--- src/rtl/wptr_full_ctrl.sv ---
// Write-side pointer and full-flag controller of the async FIFO.
// Tracks binary/Gray write pointers and derives full, almost-full, level and overflow.
module wptr_full_ctrl #(
    parameter int ADDRSIZE     = 4,
    parameter int AFULL_THRESH = 12
) (
    input  logic                wclk,
    input  logic                wrst,
    input  logic                winc,
    input  logic                wovf_clr,
    input  logic [ADDRSIZE:0]   wq2_rptr,
    output logic                wclken,
    output logic [ADDRSIZE-1:0] waddr,
    output logic [ADDRSIZE:0]   wptr,
    output logic                wfull,
    output logic                wafull,
    output logic [ADDRSIZE:0]   wcount,
    output logic                wovf
);

    localparam logic [ADDRSIZE+1:0] AF_LVL = AFULL_THRESH[ADDRSIZE+1:0];

    logic [ADDRSIZE:0] wbin;
    logic [ADDRSIZE:0] wbinnext;
    logic [ADDRSIZE:0] wgraynext;
    logic [ADDRSIZE:0] rbin_s;
    logic [ADDRSIZE:0] count_next;
    logic              wfull_val;
    logic              wafull_val;

    assign wclken = winc & ~wfull;
    assign waddr  = wbin[ADDRSIZE-1:0];

    assign wbinnext  = wbin + (ADDRSIZE+1)'(wclken);
    assign wgraynext = (wbinnext >> 1) ^ wbinnext;

    // Each binary bit is the XOR of all Gray bits at or above it.
    always_comb begin
        rbin_s = '0;
        for (int i = 0; i <= ADDRSIZE; i++) begin
            rbin_s[i] = ^(wq2_rptr >> i);
        end
    end

    assign count_next = wbinnext - rbin_s;
    assign wafull_val = {1'b0, count_next} >= AF_LVL;
    assign wfull_val  = (wgraynext ==
                         {~wq2_rptr[ADDRSIZE:ADDRSIZE-1],
                          wq2_rptr[ADDRSIZE-2:0]});

    always_ff @(posedge wclk or posedge wrst) begin
        if (wrst) begin
            wbin   <= '0;
            wptr   <= '0;
            wfull  <= 1'b0;
            wafull <= 1'b0;
            wcount <= '0;
            wovf   <= 1'b0;
        end else begin
            wbin   <= wbinnext;
            wptr   <= wgraynext;
            wfull  <= wfull_val;
            wafull <= wafull_val;
            wcount <= count_next;
            if (winc & wfull) begin
                wovf <= 1'b1;
            end else if (wovf_clr) begin
                wovf <= 1'b0;
            end
        end
    end

endmodule

--- config.mk ---
export PLATFORM = ihp-sg13g2
export DESIGN_NAME = wptr_full_ctrl
export DESIGN_NICKNAME = d
export VERILOG_FILES = /design/src/rtl/wptr_full_ctrl.sv
export SDC_FILE = /design/constraint.sdc
export NUM_CORES = 1
export LEC_CHECK = 0
export ABC_AREA = 1
export BUFFER_PORTS_ARGS = -buffer_cell sg13g2_buf_4
export CAP_MARGIN = 20
export CORE_MARGIN = 20
export CORE_UTILIZATION = 40
export DETAILED_ROUTE_END_ITERATION = 10
export SETUP_SLACK_MARGIN = 0.2
export SYNTH_ARGS = -nofsm -noshare
export SYNTH_HDL_FRONTEND = slang
export SYNTH_SLANG_ARGS = --single-unit
--- constraint.sdc ---
create_clock -name wclk -period 1.2 [get_ports wclk]
set_input_delay 0.18 -clock wclk [delete_from_list [all_inputs] [get_ports wclk]]
set_output_delay 0.18 -clock wclk [all_outputs]
set_load 0.02 [all_outputs]
--- ihp-sg13g2_excerpts/config.mk ---
# Some lines of ihp-sg13g2/config.mk
# The design's config.mk overrides what is set with ?=.
export DONT_USE_CELLS += \
sg13g2_lgcp_1 \
sg13g2_sighold \
sg13g2_slgcp_1 \
sg13g2_dfrbp_2
export MIN_ROUTING_LAYER    ?= Metal2
export MAX_ROUTING_LAYER    ?= Metal5
--- ihp-sg13g2_excerpts/tech.lef ---
# Some lines of ihp-sg13g2/lef/sg13g2_tech.lef
LAYER Metal1
  TYPE ROUTING ;
  DIRECTION HORIZONTAL ;
  PITCH 0.42 ;
  WIDTH 0.16 ;
END Metal1
LAYER Metal2
  TYPE ROUTING ;
  DIRECTION VERTICAL ;
  PITCH 0.48 ;
  WIDTH 0.20 ;
END Metal2
LAYER Metal3
  TYPE ROUTING ;
  DIRECTION HORIZONTAL ;
  PITCH 0.42 ;
  WIDTH 0.20 ;
END Metal3
LAYER Metal4
  TYPE ROUTING ;
  DIRECTION VERTICAL ;
  PITCH 0.48 ;
  WIDTH 0.20 ;
END Metal4
LAYER Metal5
  TYPE ROUTING ;
  DIRECTION HORIZONTAL ;
  PITCH 0.42 ;
  WIDTH 0.20 ;
END Metal5
# Some lines of ihp-sg13g2/lef/sg13g2_stdcell.lef
SITE CoreSite
  CLASS CORE ;
  SIZE 0.48 BY 3.78 ;
END CoreSite
--- ihp-sg13g2_excerpts/setRC.tcl ---
# Some lines of ihp-sg13g2/setRC.tcl
# kohm/um and pF/um, for estimates until the routed wires are extracted.
set_layer_rc -layer Metal2 -resistance 2.53519E-03 -capacitance 1.69121E-04
set_layer_rc -layer Metal3 -resistance 1.54329E-03 -capacitance 1.82832E-04
set_layer_rc -layer Metal4 -resistance 6.31424E-04 -capacitance 1.66454E-04
set_layer_rc -layer Metal5 -resistance 6.84051E-04 -capacitance 8.57431E-05
set_wire_rc -signal -resistance 2.07259E-03 -capacitance 1.73072E-04
set_wire_rc -clock -resistance 2.48603E-03 -capacitance 1.44812E-04
--- ihp-sg13g2_excerpts/cells.lib ---
/* Excerpt of the cell library that the flow read, with its values unchanged. Cells: for some kinds
   of gate, the type with the most total area after synthesis of run 1. Some cells of the worst
   setup path after synthesis of run 1 are included. Some of that path's arcs have their delay
   table, with only the index points near the path's slews and loads. Where several tables fit an
   arc's edges, the slowest sets its delay; tables that set no delay on this path are left out.
   Other cells, attributes and tables are omitted. */
/* ihp-sg13g2/lib/sg13g2_stdcell_typ_1p20V_25C.lib */
library (sg13g2_stdcell_typ_1p20V_25C) {
  delay_model : table_lookup;
  capacitive_load_unit (1,pf);
  leakage_power_unit : "1pW";
  time_unit : "1ns";
  voltage_unit : "1V";
  nom_temperature : 25;
  nom_voltage : 1.2;
  operating_conditions (sg13g2_stdcell_typ_1p20V_25C) {
    process : 1;
    temperature : 25;
    voltage : 1.2;
  }
  lu_table_template (TIMING_DELAY_7x7ds1) {
    variable_1 : input_net_transition;
    variable_2 : total_output_net_capacitance;
  }
  cell (sg13g2_dfrbpq_1) {
    area : 48.9888;
    cell_leakage_power : 510.516;
    pin (Q) {
      direction : "output";
      function : "IQ";
      max_capacitance : 0.3;
      timing () {
        related_pin : "CLK";
        timing_sense : non_unate;
        timing_type : rising_edge;
        cell_fall (TIMING_DELAY_7x7ds1) {
          index_1 ("0.0186, 0.0966");
          index_2 ("0.0234, 0.039");
          values ( \
            "0.209118, 0.243731", \
            "0.246853, 0.281603" \
          );
        }
      }
    }
    pin (CLK) {
      direction : "input";
      capacitance : 0.00276968;
      rise_capacitance : 0.00296935;
      fall_capacitance : 0.00253673;
    }
    pin (D) {
      direction : "input";
      capacitance : 0.00141962;
      rise_capacitance : 0.00140953;
      fall_capacitance : 0.00142972;
    }
    pin (RESET_B) {
      direction : "input";
      capacitance : 0.00508666;
      rise_capacitance : 0.00509659;
      fall_capacitance : 0.00507838;
    }
    ff (IQ,IQN) {
      clear : "RESET_B'";
      clocked_on : "CLK";
      next_state : "D";
    }
  }
  cell (sg13g2_inv_1) {
    area : 5.4432;
    pin (Y) {
      direction : "output";
      function : "!(A)";
      max_capacitance : 0.3;
      timing () {
        related_pin : "A";
        timing_sense : negative_unate;
        timing_type : combinational;
        cell_fall (TIMING_DELAY_7x7ds1) {
          index_1 ("0.0186, 0.0966");
          index_2 ("0.001, 0.0234, 0.039");
          values ( \
            "0.0198838, 0.0721482, 0.106608", \
            "0.0396842, 0.11785, 0.155482" \
          );
        }
      }
    }
    pin (A) {
      direction : "input";
      capacitance : 0.00286745;
      rise_capacitance : 0.0029192;
      fall_capacitance : 0.00281571;
    }
  }
  cell (sg13g2_nand2_1) {
    area : 7.2576;
    cell_leakage_power : 81.2456;
    pin (Y) {
      direction : "output";
      function : "!(A*B)";
      max_capacitance : 0.3;
      timing () {
        related_pin : "A";
        timing_sense : negative_unate;
        timing_type : combinational;
        cell_fall (TIMING_DELAY_7x7ds1) {
          index_1 ("0.0186, 0.0966");
          index_2 ("0.001, 0.0234");
          values ( \
            "0.0301493, 0.124142", \
            "0.0529312, 0.165599" \
          );
        }
      }
    }
    pin (A) {
      direction : "input";
      capacitance : 0.00288593;
      rise_capacitance : 0.00292764;
      fall_capacitance : 0.00284422;
    }
    pin (B) {
      direction : "input";
      capacitance : 0.00297812;
      rise_capacitance : 0.00309603;
      fall_capacitance : 0.0028602;
    }
  }
  cell (sg13g2_nor2_2) {
    area : 10.8864;
    pin (Y) {
      direction : "output";
      function : "!(A+B)";
      max_capacitance : 0.3;
      timing () {
        related_pin : "A";
        timing_sense : negative_unate;
        timing_type : combinational;
        cell_rise (TIMING_DELAY_7x7ds1) {
          index_1 ("0.0186, 0.0966, 0.174");
          index_2 ("0.0234, 0.039");
          values ( \
            "0.106203, 0.15156", \
            "0.136898, 0.183051", \
            "0.16073, 0.209575" \
          );
        }
      }
    }
    pin (A) {
      direction : "input";
      capacitance : 0.00580332;
      rise_capacitance : 0.0057576;
      fall_capacitance : 0.00584904;
    }
    pin (B) {
      direction : "input";
      capacitance : 0.00560432;
      rise_capacitance : 0.00575112;
      fall_capacitance : 0.00545751;
    }
  }
  cell (sg13g2_xnor2_1) {
    area : 14.5152;
    cell_leakage_power : 194.767;
    pin (Y) {
      direction : "output";
      function : "!(A^B)";
      max_capacitance : 0.3;
      timing () {
        related_pin : "B";
        timing_sense : positive_unate;
        timing_type : combinational;
        when : "A";
        cell_rise (TIMING_DELAY_7x7ds1) {
          index_1 ("0.0186, 0.0966");
          index_2 ("0.001, 0.0234");
          values ( \
            "0.0680719, 0.134896", \
            "0.100331, 0.168662" \
          );
        }
      }
    }
    pin (A) {
      direction : "input";
      capacitance : 0.00562179;
      rise_capacitance : 0.00565498;
      fall_capacitance : 0.0055886;
    }
    pin (B) {
      direction : "input";
      capacitance : 0.00508831;
      rise_capacitance : 0.00510961;
      fall_capacitance : 0.00506701;
    }
  }
}
After elaboration in Yosys (flattened, before gate mapping)
Index checks and enable logic that the tools add are counted.
{ "classes": {"n_lt_le_gt_ge": 1, "reduce_logical": 6, "eq_ne": 1, "bitwise": 5, "addsub": 2, "n_mux": 2} }
{ "op_table": {"columns": ["operator", "count"], "rows": [
  ["5-bit XOR reduction", 5],
  ["5-bit by 1-bit adder with 5-bit output", 1],
  ["5-bit equality test", 1],
  ["5-bit by 4-bit >= comparator with 1-bit output (second input constant)", 1],
  ["5-bit subtractor", 1],
  ["4-bit by 5-bit XOR with 5-bit output", 1],
  ["1-bit AND", 2],
  ["1-bit two-way mux", 2],
  ["2-bit inverter", 1],
  ["2-bit nonzero test", 1],
  ["1-bit inverter", 1]
]} }
{ "totals": {"ff_bits": 18, "elab_cells": 23, "out_inout_bits": 18, "in_bits": 9} }

Depth between registers and ports, before layout
Gate-level depths: netlist of run 1.
{ "depth": {"word_depth": 5, "depth_mapped": 14, "mapped_depth_nobuf": 14} }

Worst setup path after synthesis of run 1
No wires, ideal clock.
{ "synth_path": {"path_kind": "flip-flop to flip-flop", "from": "register wfull", "to": "register wafull", "path_stages_with_launch": 11, "path_slack_ps": -72, "period_less_slack_ps": 1272, "t_required_ps": 1075, "setup_time_ps": 125, "arrival_ps": 1147, "path_cell_list": "dfrbpq_1 > nor2_2 > nand4_1 > nand2b_1 > nand2_2 > xnor2_1 > inv_1 > nand2_2 > nand2_1 > nand2b_2 > nand3_1"} }
{ "synth_between": {"elab_chain_len": 5} }
{ "synth_rtl": {"columns": ["element", "line", "text"], "rows": [
  ["start: declaration", "15", "output logic wfull,"],
  ["start signal: assignment", "62", "wfull <= wfull_val;"],
  ["1-bit inverter", "31", "assign wclken = winc & ~wfull;"],
  ["1-bit AND", "31", null],
  ["named net wclken", "12", "output logic wclken,"],
  ["5-bit by 1-bit adder with 5-bit output", "34", "assign wbinnext = wbin + (ADDRSIZE+1)'(wclken);"],
  ["5-bit subtractor", "45", "assign count_next = wbinnext - rbin_s;"],
  ["5-bit by 4-bit >= comparator with 1-bit output", "46", "assign wafull_val = {1'b0, count_next} >= AF_LVL;"],
  ["named net wafull_val", "29", "logic wafull_val;"],
  ["end signal: assignment", "63", "wafull <= wafull_val;"],
  ["end: declaration", "16", "output logic wafull,"]
]} }
The timed path passes the listed nets, and every way through them passes these cells.
A chain may end at the register's enable or synchronous reset.

Worst setup path after layout of run 1
{ "layout_path": {"from": "register wfull", "to": "register wafull"} }
{ "layout_between": {"elab_chain_len": 5} }
{ "layout_rtl": {"columns": ["element", "line"], "rows": [
  ["1-bit inverter", "31"],
  ["1-bit AND", "31"],
  ["5-bit by 1-bit adder with 5-bit output", "34"],
  ["5-bit subtractor", "45"],
  ["5-bit by 4-bit >= comparator with 1-bit output", "46"],
  ["named net wafull_val", "29"]
]} }
The timed path passes the listed nets, and every way through them passes these cells.

Use of the excerpt's cells after synthesis of run 1
{ "synth_cells_by_type": {"columns": ["lib_cell", "count", "area_um2"], "rows": [
  ["dfrbpq_1", 17, 832.8],
  ["xnor2_1", 15, 217.7],
  ["nand2_1", 15, 108.9],
  ["inv_1", 11, 59.9],
  ["nor2_2", 1, 10.9],
  ["types not in the excerpt (11)", 35, 373.8],
  ["all cells", 94, 1603.9]
]} }

Worst setup path after synthesis of run 1, arc by arc
No wires, ideal clock.
{ "synth_path_start": {"path_kind": "flip-flop to flip-flop", "launch_clk_at_ns": 0.0000} }
{ "synth_path_arcs": {"columns": ["lib_cell", "pins", "edge_in_out", "input_slew_ns", "fanout", "load_pF", "cell_delay_ns"], "rows": [
  ["dfrbpq_1", "CLK -> Q", "rise -> fall", 0.0000, 3, 0.0287, 0.2119],
  ["nor2_2", "A -> Y", "fall -> rise", 0.0945, 5, 0.0339, 0.1670],
  ["nand4_1", "A -> Y", "rise -> fall", 0.1574, 3, 0.0132, 0.2056],
  ["nand2b_1", "A_N -> Y", "fall -> fall", 0.1920, 2, 0.0106, 0.1595],
  ["nand2_2", "A -> Y", "fall -> rise", 0.0837, 2, 0.0165, 0.0652],
  ["xnor2_1", "B -> Y", "rise -> rise", 0.0546, 2, 0.0060, 0.0981],
  ["inv_1", "A -> Y", "rise -> fall", 0.0862, 1, 0.0055, 0.0520],
  ["nand2_2", "B -> Y", "fall -> rise", 0.0359, 4, 0.0113, 0.0457],
  ["nand2_1", "A -> Y", "rise -> fall", 0.0392, 1, 0.0055, 0.0562],
  ["nand2b_2", "B -> Y", "fall -> rise", 0.0470, 2, 0.0058, 0.0349],
  ["nand3_1", "A -> Y", "rise -> fall", 0.0330, 1, 0.0014, 0.0513]
]} }
{ "synth_path_end": {"arrival_ns": 1.1473, "t_required_ns": 1.0751, "path_slack_ns": -0.0722} }

==> out/metrics.cfg, run 1 <==
[clock_tree]
tritoncts = built
cts.htree.levels = 2
cts_hold_buffers = 0
cts_buffers = 5
cts_sinks = 17
cts-root-buf = buf_2
clkLatencyLatePin_ps = 180
clk_path_buf_depth = 2
path_clk_slew_ps = 50

[global_route]
metal3_usage_pct = 6.52
grt_pass1_wl_um = 4920
grt_pass1_vias = 814
antenna_found_initial = 0
metal4_usage_pct = 0
grt_remaining_overflow = 0
grt_max_degree = 9
busiest_layer = Metal2
grt_usage_pct = 4.45
gr-usage-metal2_pct = 12.0

[setup_path]
critPathLaunchType = flop
r2r_slack_ps = -50
cpMostUsedCell = nand2_2
path_class = reg2reg
slowest_stage = dfrbpq_2
cp_max_fo = 5
cpPeakStageDelay_ps = 190
crit_chain = nor2_2 > nand4_1 > buf_2 > buf_2 > nand2_2 > xnor2_1 > nand2_2 > nand2_2 > nand2_2 > nand2_2 > nand2b_2 > nand3_1
cp-end-kind = flop
cp_data_required_time_ps = 1270
arrival_ps = 1320

[drt]
num_vias = 782
metal4RoutedLength_um = 45
wl_metal2_um = 1790
first_iter_violations = 47
drt-total-wl_um = 3120
drc = 0
ant_nets = 0
dr.pass1.iters = 4
wl_per_cell_um = 19.4
post_drt_via_cell_ratio = 4.86
wl_metal3_um = 1290

[layout]
multi_input_area_um2 = 704
layout-drive-gt1-share_pct = 32.3
antennaDiodeCount = 0
final_nets = 169
most-common-layout-cells = 28 x buf_1, 26 x buf_4, 16 x dfrbpq_1
area_delta_synth_final_pct = 43.9
seq_area_um2 = 835
final_util_pct = 60.7
fillers = 209
final_common_cell = buf_1

[sta]
maxSlewHeadroom_pct = 92.8
tightest_slew_ps = 180
max_freq_mhz = 801
rsz0062_at_grt = true
drv_fanout = 0
fin_hold_ws_ps = 150
finalWorstSetupSlack_ps = -49.2
hold_viol = 0
setup_viol = 5
fin_crit_ps = 1250
skew_ps = 1.89
setup_tns_ps = -209
period_share_pct = 104
drv_slew = 0

[floorplanning]
boundaryPins = 27
die_h_um = 103
rows = 16
dieArea_mm2 = 0.0107
coreArea_mm2 = 0.00380
die_x_um = 103
nWellTaps = 0
start_util_pct = 42.2

[status]
violations = setup timing
run_status = complete, but fails checks

[yosys]
yosysWarningCount = 1
syn_area_mm2 = 0.00160
ys_types = 16
synth_area_leaders = dfrbpq_1 52%, xnor2_1 14%, nand2_1 6.8%
syn_avg_cell_area_um2 = 17.1
syn-instance-count = 94
syn_nets = 103
netlist.area_leader.share_pct = 51.9
yosysTopAreaCell = dfrbpq_1
synth-seq-cells = 17
yosysSeqAreaShare_pct = 51.9

[power]
power.leakage_nw = 109
vdd_drop_max_uv = 7420
p_per_area_mw_per_mm2 = 1390

[placed_design]
place.gp.congestion = 0.492
hpwl_um = 2430
io_buffer_count = 26

[hold_path]
worstHoldPathType = in2reg

[run]
max-cap-violations = 0

[kinds of logic (layout without fill, tap and decap cells)]
| group | after synthesis | count (layout) | share of synthesized area, % |
|---|---|---|---|
| compound gates | 3 | 3 | 1.70 |
| buf+inv | 13 | 80 | 5.09 |
| simple gates | 41 | 41 | 23.2 |
| flops | 17 | 17 | 51.9 |
| xor+xnor | 20 | 20 | 18.1 |
[flip-flops by register name, indices dropped and copies added (netlist names)]
name,count
wbin,5
wfull,1
wovf,1
wcount,5
wptr,4
wafull,1
[power by group]
| group | switching [W] | internal [W] |
|---|---|---|
| logic | 0.000849 | 0.000848 |
| clock network | 0.000125 | 0.0000901 |
| registers | 0.0000886 | 0.00120 |
| total | 0.00106 | 0.00214 |
[through the flow]
step | area (um^2) | power (W) | worst slack (ps) | cells
after floorplan | 1610 | 0.00219 | -34.2 | 94
after global placement | 2160 | 0.00285 | -148 | 143
after detailed placement | 2160 | 0.00287 | -196 | 143
after CTS | 2270 | 0.00317 | -48.9 | 157
after global routing | 2310 | 0.00344 | -184 | 161
final | 2310 | 0.00320 | -49.2 | 161
[area by class of cell]
| class | count | share of cell area [%] |
|---|---|---|
| Inverter | 13 | 3.54 |
| Clock buffer | 5 | 1.97 |
| Sequential cell | 17 | 36.2 |
| Timing Repair Buffer | 59 | 27.1 |
| Clock inverter | 3 | 0.708 |
| Multi-Input combinational cell | 64 | 30.5 |
[final timing paths]
check,cells past startpoint,from,to
worst min register to register,2,wovf$_DFFE_PP0P_,wovf$_DFFE_PP0P_
max in group asynchronous,3,wrst,wbin[2]$_DFF_PP0_
worst max-delay path,12,wfull$_DFF_PP0_,wafull$_DFF_PP0_
min in group asynchronous,2,wrst,wovf$_DFFE_PP0P_
worst max register to register,12,wfull$_DFF_PP0_,wafull$_DFF_PP0_
worst min-delay path,2,wovf_clr,wovf$_DFFE_PP0P_
[what timing repair did]
item | in CTS | in global routing
gates resized for setup | 3 | 3
pin swaps | 6 | 10
setup buffers | 6 | 4
endpoints found under the setup margin | 6 | 11
hold endpoints to repair | 0 | 0
gates cloned | 0 | 0
[routing by layer]
metal   part of all wire (%)  vias to the layer above
Metal1                     -                      436
Metal2                    57                      337
Metal3                    41                        7
Metal4                   1.4                        2
Metal5                     0                        -
[worst max-delay path, delay by kind of cell, from the launching register on]
family / cells / cell delay [ps]
flops: 1 / 190
xor+xnor: 1 / 140
simple gates: 9 / 600
buf+inv: 2 / 200
[cell usage after synthesis]
library cell,instances
dfrbpq_1,17
nand2b_2,2
and2_1,1
inv_1,11
a21oi_1,1
nor3_1,1
nand2_2,7
xor2_1,5
o21ai_1,2
nand3_1,10
xnor2_1,15
nand4_1,1
nand2b_1,3
nand2_1,15
nor2_2,1
inv_4,2
Power figures use the tool's default switching activity.
==> run 2: changes to the inputs <==
--- a/config.mk
+++ b/config.mk
@@ -5,7 +5,6 @@
 export SDC_FILE = /design/constraint.sdc
 export NUM_CORES = 1
 export LEC_CHECK = 0
-export ABC_AREA = 1
 export BUFFER_PORTS_ARGS = -buffer_cell sg13g2_buf_4
 export CAP_MARGIN = 20
 export CORE_MARGIN = 20
==> run 2 against run 1 <==
  * The flow still finishes with violations (setup timing)
  * Combinational power increased by 35%
  * Final cell count increased by 34%
  * Wire length increased by 44%
  * Sequential power about the same
  * Cell area increased by 29%
  * Core utilization increased by 5.5 points
  * Power increased by 20%
  * Count of clock-buffer cells in the layout unchanged
  * Sequential share of layout area decreased by 8.1 points
  * Worst setup slack got worse by 330 ps
==> out/metrics.cfg, run 2 <==
[yosys]
syn_area_mm2 = 0.00199  ; +24%
synth.most_common_cell = xnor2_1
synth_area_leaders = dfrbpq_1 42%, xnor2_1 13%, a21oi_1 5.0%
yosysTopAreaCell = dfrbpq_1
synth-seq-cells = 17  ; unchanged
syn_avg_cell_area_um2 = 15.8  ; -7.3%
yosysWarningCount = 1  ; unchanged
ys.flop_type = dfrbpq_1
syn_nets = 135  ; +31%
ys_top_cells_by_count = 18 x xnor2_1, 17 x dfrbpq_1, 12 x inv_1
netlist.area_leader.share_pct = 41.8  ; -10 points
yosysSeqAreaShare_pct = 41.8  ; -10 points
ys_types = 25  ; +9
syn-instance-count = 126  ; +34%

[placed_design]
pre_cts_slack_ps = -415  ; -219 ps
placedCellCount = 191  ; +34%
io_buffer_count = 26  ; unchanged
place_area_mm2 = 0.00263  ; +22%
place.gp.congestion = 0.494  ; +0.32%
hpwl_um = 3490  ; +44%

[power]
vdd_drop_max_uv = 12300  ; +65%
p_per_area_mw_per_mm2 = 1290  ; -6.9%
power.leakage_nw = 118  ; +7.3%

[drt]
num_vias = 1153  ; +47%
ant_nets = 0  ; unchanged
drc = 0  ; unchanged
post_drt_via_cell_ratio = 5.34  ; +9.9%
dr.pass1.iters = 4  ; unchanged
drt-total-wl_um = 4500  ; +44%
first_iter_violations = 66  ; +40%
wl_per_cell_um = 20.8  ; +7.4%

[setup_path]
path_class = reg2reg
cp_max_fo = 8  ; +3
rr_worst_depth = 11  ; -1
critPathLaunchType = flop
arrival_ps = 1640  ; +320 ps
cp_data_required_time_ps = 1260  ; about the same
cp-end-kind = flop

[sta]
finalWorstSetupSlack_ps = -382  ; -333 ps
hold_viol = 0  ; unchanged
max_freq_mhz = 632  ; -21%
skew_ps = 2.43  ; +0.539 ps
fin_crit_ps = 1580  ; +333 ps
tightest_slew_ps = 200  ; +19.8 ps
maxSlewHeadroom_pct = 92.0  ; -0.79 points
drv_slew = 0  ; unchanged
setup_viol = 8  ; +3
period_share_pct = 132  ; +28 points
drv_fanout = 0  ; unchanged
rsz0062_at_grt = true
setup_tns_ps = -1790  ; -1580 ps

[clock_tree]
tritoncts = built
path_clk_slew_ps = 40  ; about the same
cts-root-buf = buf_4
clk_path_buf_depth = 2  ; unchanged
cts_hold_buffers = 0  ; unchanged
clkLatencyLatePin_ps = 180  ; about the same
cts_buffers = 5  ; unchanged
cts.htree.levels = 2  ; unchanged
cts_sinks = 17  ; unchanged

[layout]
area_delta_synth_final_pct = 49.5
antennaDiodeCount = 0  ; unchanged
final_common_cell = buf_1
seq_area_um2 = 835  ; unchanged
most-common-layout-cells = 41 x buf_1, 31 x buf_4, 18 x xnor2_1
layout.cells.non_filler = 216  ; +34%
final_nets = 224  ; +33%
layout-drive-gt1-share_pct = 31.9  ; -0.35 points
final_area_mm2 = 0.00298  ; +29%
reg.largest.list = wbin (5), wcount (5), wptr (4)
multi_input_area_mm2 = 0.00107  ; +52%
final_util_pct = 66.2  ; +5.5 points
fillers = 234  ; +12%

[hold_path]
holdPathStages = 4  ; +2
worstHoldPathType = in2reg

[global_route]
metal3_usage_pct = 7.71  ; +1.2 points
grt_pass1_vias = 1185  ; +46%
busiest_layer = Metal2
grt_remaining_overflow = 0  ; unchanged
grt_usage_pct = 5.30  ; +0.84 points
metal4_usage_pct = 0  ; unchanged
grt_max_degree = 9  ; unchanged
antenna_found_initial = 0  ; unchanged
grt_pass1_wl_um = 7200  ; +46%
gr-usage-metal2_pct = 14.4  ; +2.3 points

[floorplanning]
start_util_pct = 44.2  ; +2.1 points
nWellTaps = 0  ; unchanged
die_h_um = 111  ; +7.0%
dieArea_mm2 = 0.0122  ; +15%
coreArea_mm2 = 0.00450  ; +18%
rows = 17  ; +1
boundaryPins = 27  ; unchanged
die_x_um = 111  ; +7.0%

[run]
max-cap-violations = 0  ; unchanged

[status]
violations = setup timing
run_status = complete, but fails checks

-- run 2: changes by cell type after synthesis, sizes merged, moves of 4 or more --
cell	previous run	this run
a21oi	1	11
a22oi	0	4
buf	0	5
mux2	0	5
nand2	22	5
nand3	10	6
nor2	1	12
o21ai	2	11
-- run 2: cell type report --
class | count | area share, %
clock buffer | 5 | 2.44
clock inverter | 3 | 0.548
inverter | 12 | 2.31
multi-input combinational | 92 | 36.0
sequential | 17 | 28.0
timing repair buffer | 87 | 30.7
-- run 2: repair_timing --
item                       in CTS  in global routing
pin swaps                       8                 14
gates resized for setup         8                 20
setup buffers                   7                 10
setup endpoints to repair      10                 15
-- run 2: where the power goes --
group | total (W) | internal (W) | switching [W]
combinational | 0.00229 | 0.00116 | 0.00113
clock | 0.000292 | 0.000160 | 0.000132
sequential | 0.00126 | 0.00118 | 0.0000818
-- run 2: per-stage QoR --
step           hold slack (ps)  total power, W
2_1_floorplan              305         0.00250
3_3_place_gp               294         0.00319
3_5_place_dp               299         0.00325
4_1_cts                    216         0.00363
5_1_grt                    228         0.00410
6_report                   221         0.00384
-- run 2: cells by family after synthesis --
group | after synthesis | share of synthesized area, %
buf+inv | 17 | 7.47
compound gates | 29 | 14.2
simple gates | 34 | 14.4
xor+xnor | 24 | 17.5
flops | 17 | 41.8
mux | 5 | 4.65
-- run 2: worst paths after layout --
check / endpoint / slack, ps / start
setup / recovery: wafull$_DFF_PP0_ / -380 / wfull$_DFF_PP0_
hold / removal: wovf$_DFFE_PP0P_ / 220 / wovf_clr
setup reg to reg: wafull$_DFF_PP0_ / -380 / wfull$_DFF_PP0_
hold reg to reg: wovf$_DFFE_PP0P_ / 310 / wovf$_DFFE_PP0P_
max in group asynchronous: wcount[3]$_DFF_PP0_ / 680 / wrst
min in group asynchronous: wbin[3]$_DFF_PP0_ / 310 / wrst
-- run 2: routing by layer --
metal   routed length, um  part of all wire [%]
Metal3               1910                    42
Metal2               2480                    55
Metal5                  0                     0
Metal4                109                   2.4
-- run 2: critical path: stages, from the launching register on --
cell and delay (ps):
dfrbpq_1 180, nand3b_1 150, nor2_2 100, xor2_1 200
o21ai_1 90, a221oi_1 160, buf_4 170, buf_8 80
nor2_2 20, o21ai_1 110, a22oi_1 100, a22oi_1 90
==> run 3: changes to the inputs <==
--- a/config.mk
+++ b/config.mk
@@ -5,6 +5,7 @@
 export SDC_FILE = /design/constraint.sdc
 export NUM_CORES = 1
 export LEC_CHECK = 0
+export ABC_AREA = 1
 export BUFFER_PORTS_ARGS = -buffer_cell sg13g2_buf_4
 export CAP_MARGIN = 20
 export CORE_MARGIN = 20
==> constraint.sdc (replaced) <==
create_clock -name wclk -period 1.6 [get_ports wclk]
set_input_delay 0.24 -clock wclk [delete_from_list [all_inputs] [get_ports wclk]]
set_output_delay 0.24 -clock wclk [all_outputs]
set_load 0.02 [all_outputs]
==> run 3 against run 2 <==
  * The flow now finishes without violations
  * Critical endpoint unchanged
  * Core utilization is 11 points lower
  * Count of clock-buffer cells in the layout unchanged
  * Highest routed layer is now Metal3
  * Critical path type unchanged
  * First-iteration DRC count down 71%
==> out/metrics.cfg, run 3 (synthesis results as in run 1) <==
[sta]
drv_slew = 0  ; unchanged
tightest_slew_ps = 220  ; +20.9 ps
period_share_pct = 78.6  ; -53 points
finalWorstSetupSlack_ps = 343  ; +725 ps
rsz0062_at_grt = false
fin_crit_ps = 1260  ; -325 ps
max_freq_mhz = 796  ; +26%
maxSlewHeadroom_pct = 91.2  ; -0.83 points
hold_viol = 0  ; unchanged
setup_tns_ps = 0  ; +1790 ps
setup_viol = 0  ; -8
skew_ps = 6.05  ; +3.62 ps
drv_fanout = 0  ; unchanged

[setup_path]
path_class = reg2reg
cp-end-kind = flop
slowest_stage = dfrbpq_1
cpPeakStageDelay_ps = 200  ; about the same
timing.critical_path.buf_inv = 0  ; -2
path_delay_family = simple AND/OR/NAND/NOR gates
critPathLaunchType = flop
arrival_ps = 1330  ; -310 ps
cp_max_fo = 5  ; -3
crit_chain = nor2_2 > nand2_1 > xor2_1 > xnor2_1 > nand2_1 > nand2_1 > nand2_2 > nand2_2 > nand2_2 > nand2_1 > nand2b_2 > nand3_1
cp_data_required_time_ps = 1670  ; +410 ps
cpMostUsedCell = nand2_1

[layout]
most-common-layout-cells = 26 x buf_4, 17 x dfrbpq_1, 15 x xnor2_1, 15 x nand2_1, 14 x inv_1
area_delta_synth_final_pct = 30.2
layout-drive-gt1-share_pct = 32.8  ; +0.89 points
final_common_cell = buf_4
reg.largest.list = wbin (5), wcount (5), wptr (4)
final_nets = 142  ; -37%
antennaDiodeCount = 0  ; unchanged
fillers = 219  ; -6.4%

[floorplanning]
die_h_um = 103  ; -6.6%
coreArea_mm2 = 0.00380  ; -16%
dieArea_mm2 = 0.0107  ; -13%
rows = 16  ; -1
die_x_um = 103  ; -6.6%
start_util_pct = 42.2  ; -2.1 points
nWellTaps = 0  ; unchanged
boundaryPins = 27  ; unchanged

[clock_tree]
cts-root-buf = buf_2
cts_buffers = 5  ; unchanged
clkLatencyLatePin_ps = 190  ; about the same
tritoncts = built
cts_resized = 0  ; -8
cts.htree.levels = 2  ; unchanged
cts_sinks = 17  ; unchanged
path_clk_slew_ps = 50  ; about the same
clk_path_buf_depth = 2  ; unchanged

[drt]
drt-total-wl_um = 2620  ; -42%
first_iter_violations = 19  ; -71%
ant_nets = 0  ; unchanged
drc = 0  ; unchanged
dr.pass1.iters = 2  ; -2
wl_per_cell_um = 19.5  ; -6.2%
num_vias = 669  ; -42%
post_drt_via_cell_ratio = 4.99  ; -6.5%

[global_route]
grt_pass1_wl_um = 4120  ; -43%
grt_usage_pct = 3.77  ; -1.5 points
grt_pass1_vias = 669  ; -44%
antenna_found_initial = 0  ; unchanged
grt_max_degree = 9  ; unchanged
grt_remaining_overflow = 0  ; unchanged

[status]
run_status = complete, no violations

[power]
power.leakage_nw = 120  ; +2.2%
p_per_area_mw_per_mm2 = 1040  ; -19%
vdd_drop_max_uv = 4880  ; -60%

[hold_path]
worstHoldPathType = in2reg

[run]
max-cap-violations = 0  ; unchanged

[placed_design]
io_buffer_count = 26  ; unchanged
pre_cts_slack_ps = 157  ; +573 ps
place.gp.congestion = 0.491  ; -0.63%
hpwl_um = 2220  ; -36%

==> run 3: cell types whose count changed in the layout (fill, tap and decap cells not counted), sizes merged, moves of 4 or more <==
| cell | change |
|---|---|
| a21oi | -10 |
| mux2 | -5 |
| nor2 | -11 |
| o21ai | -9 |
| buf | -55 |
| a22oi | -4 |
| nand3 | +4 |
| nand2 | +17 |
==> run 3: worst paths after layout <==
check,from,endpoint,slack (ps),cells after the start
setup / recovery,wfull$_DFF_PP0_,wafull$_DFF_PP0_,340,12
hold / removal,wovf_clr,wovf$_DFFE_PP0P_,210,2
setup reg to reg,wfull$_DFF_PP0_,wafull$_DFF_PP0_,340,12
hold reg to reg,wovf$_DFFE_PP0P_,wovf$_DFFE_PP0P_,310,2
max in group asynchronous,wrst,wptr[0]$_DFF_PP0_,940,3
min in group asynchronous,wrst,wptr[3]$_DFF_PP0_,370,2
==> run 3: final cells by class <==
| type | count | area, um^2 | share of cell area [%] |
|---|---|---|---|
| timing repair buffer | 32 | 423 | 20.2 |
| sequential | 17 | 833 | 39.9 |
| inverter | 13 | 81.6 | 3.91 |
| clock inverter | 3 | 16.3 | 0.782 |
| clock buffer | 5 | 45.4 | 2.17 |
| multi-input combinational | 64 | 689 | 33.0 |
==> run 3: repair_timing <==
item | in CTS | in global routing
hold buffers | 0 | 0
setup endpoints to repair | 0 | 3
setup buffers | 0 | 4
==> run 3: power breakdown <==
part / switching, W / internal, W / total, W
logic: 0.000535 / 0.000505 / 0.00104
registers: 0.0000724 / 0.000896 / 0.000968
clock network: 0.0000936 / 0.0000675 / 0.000161
total: 0.000701 / 0.00147 / 0.00217
==> run 3: per-layer routing <==
metal   part of all wire, %  track usage, %  up-vias  wire length [um]
Metal5                    0               0        -                 0
Metal3                   44            5.77        0              1160
Metal2                   56            9.85      288              1450
Metal1                    -               -      381                 -
Metal4                    0               0        0                 0
==> run 3: per-stage QoR <==
| step | power (W) | hold WS (ps) | instances | util, % | area (um^2) |
|---|---|---|---|---|---|
| after floorplan | 0.00163 | 321 | 94 | - | 1600 |
| after global placement | 0.00201 | 287 | 122 | 52.5 | 2000 |
| after detailed placement | 0.00202 | 305 | 122 | 52.5 | 2000 |
| after CTS | 0.00218 | 210 | 130 | 54.1 | 2060 |
| after global routing | 0.00232 | 185 | 134 | 54.9 | 2090 |
| final | 0.00217 | 209 | 134 | 54.9 | 2090 |
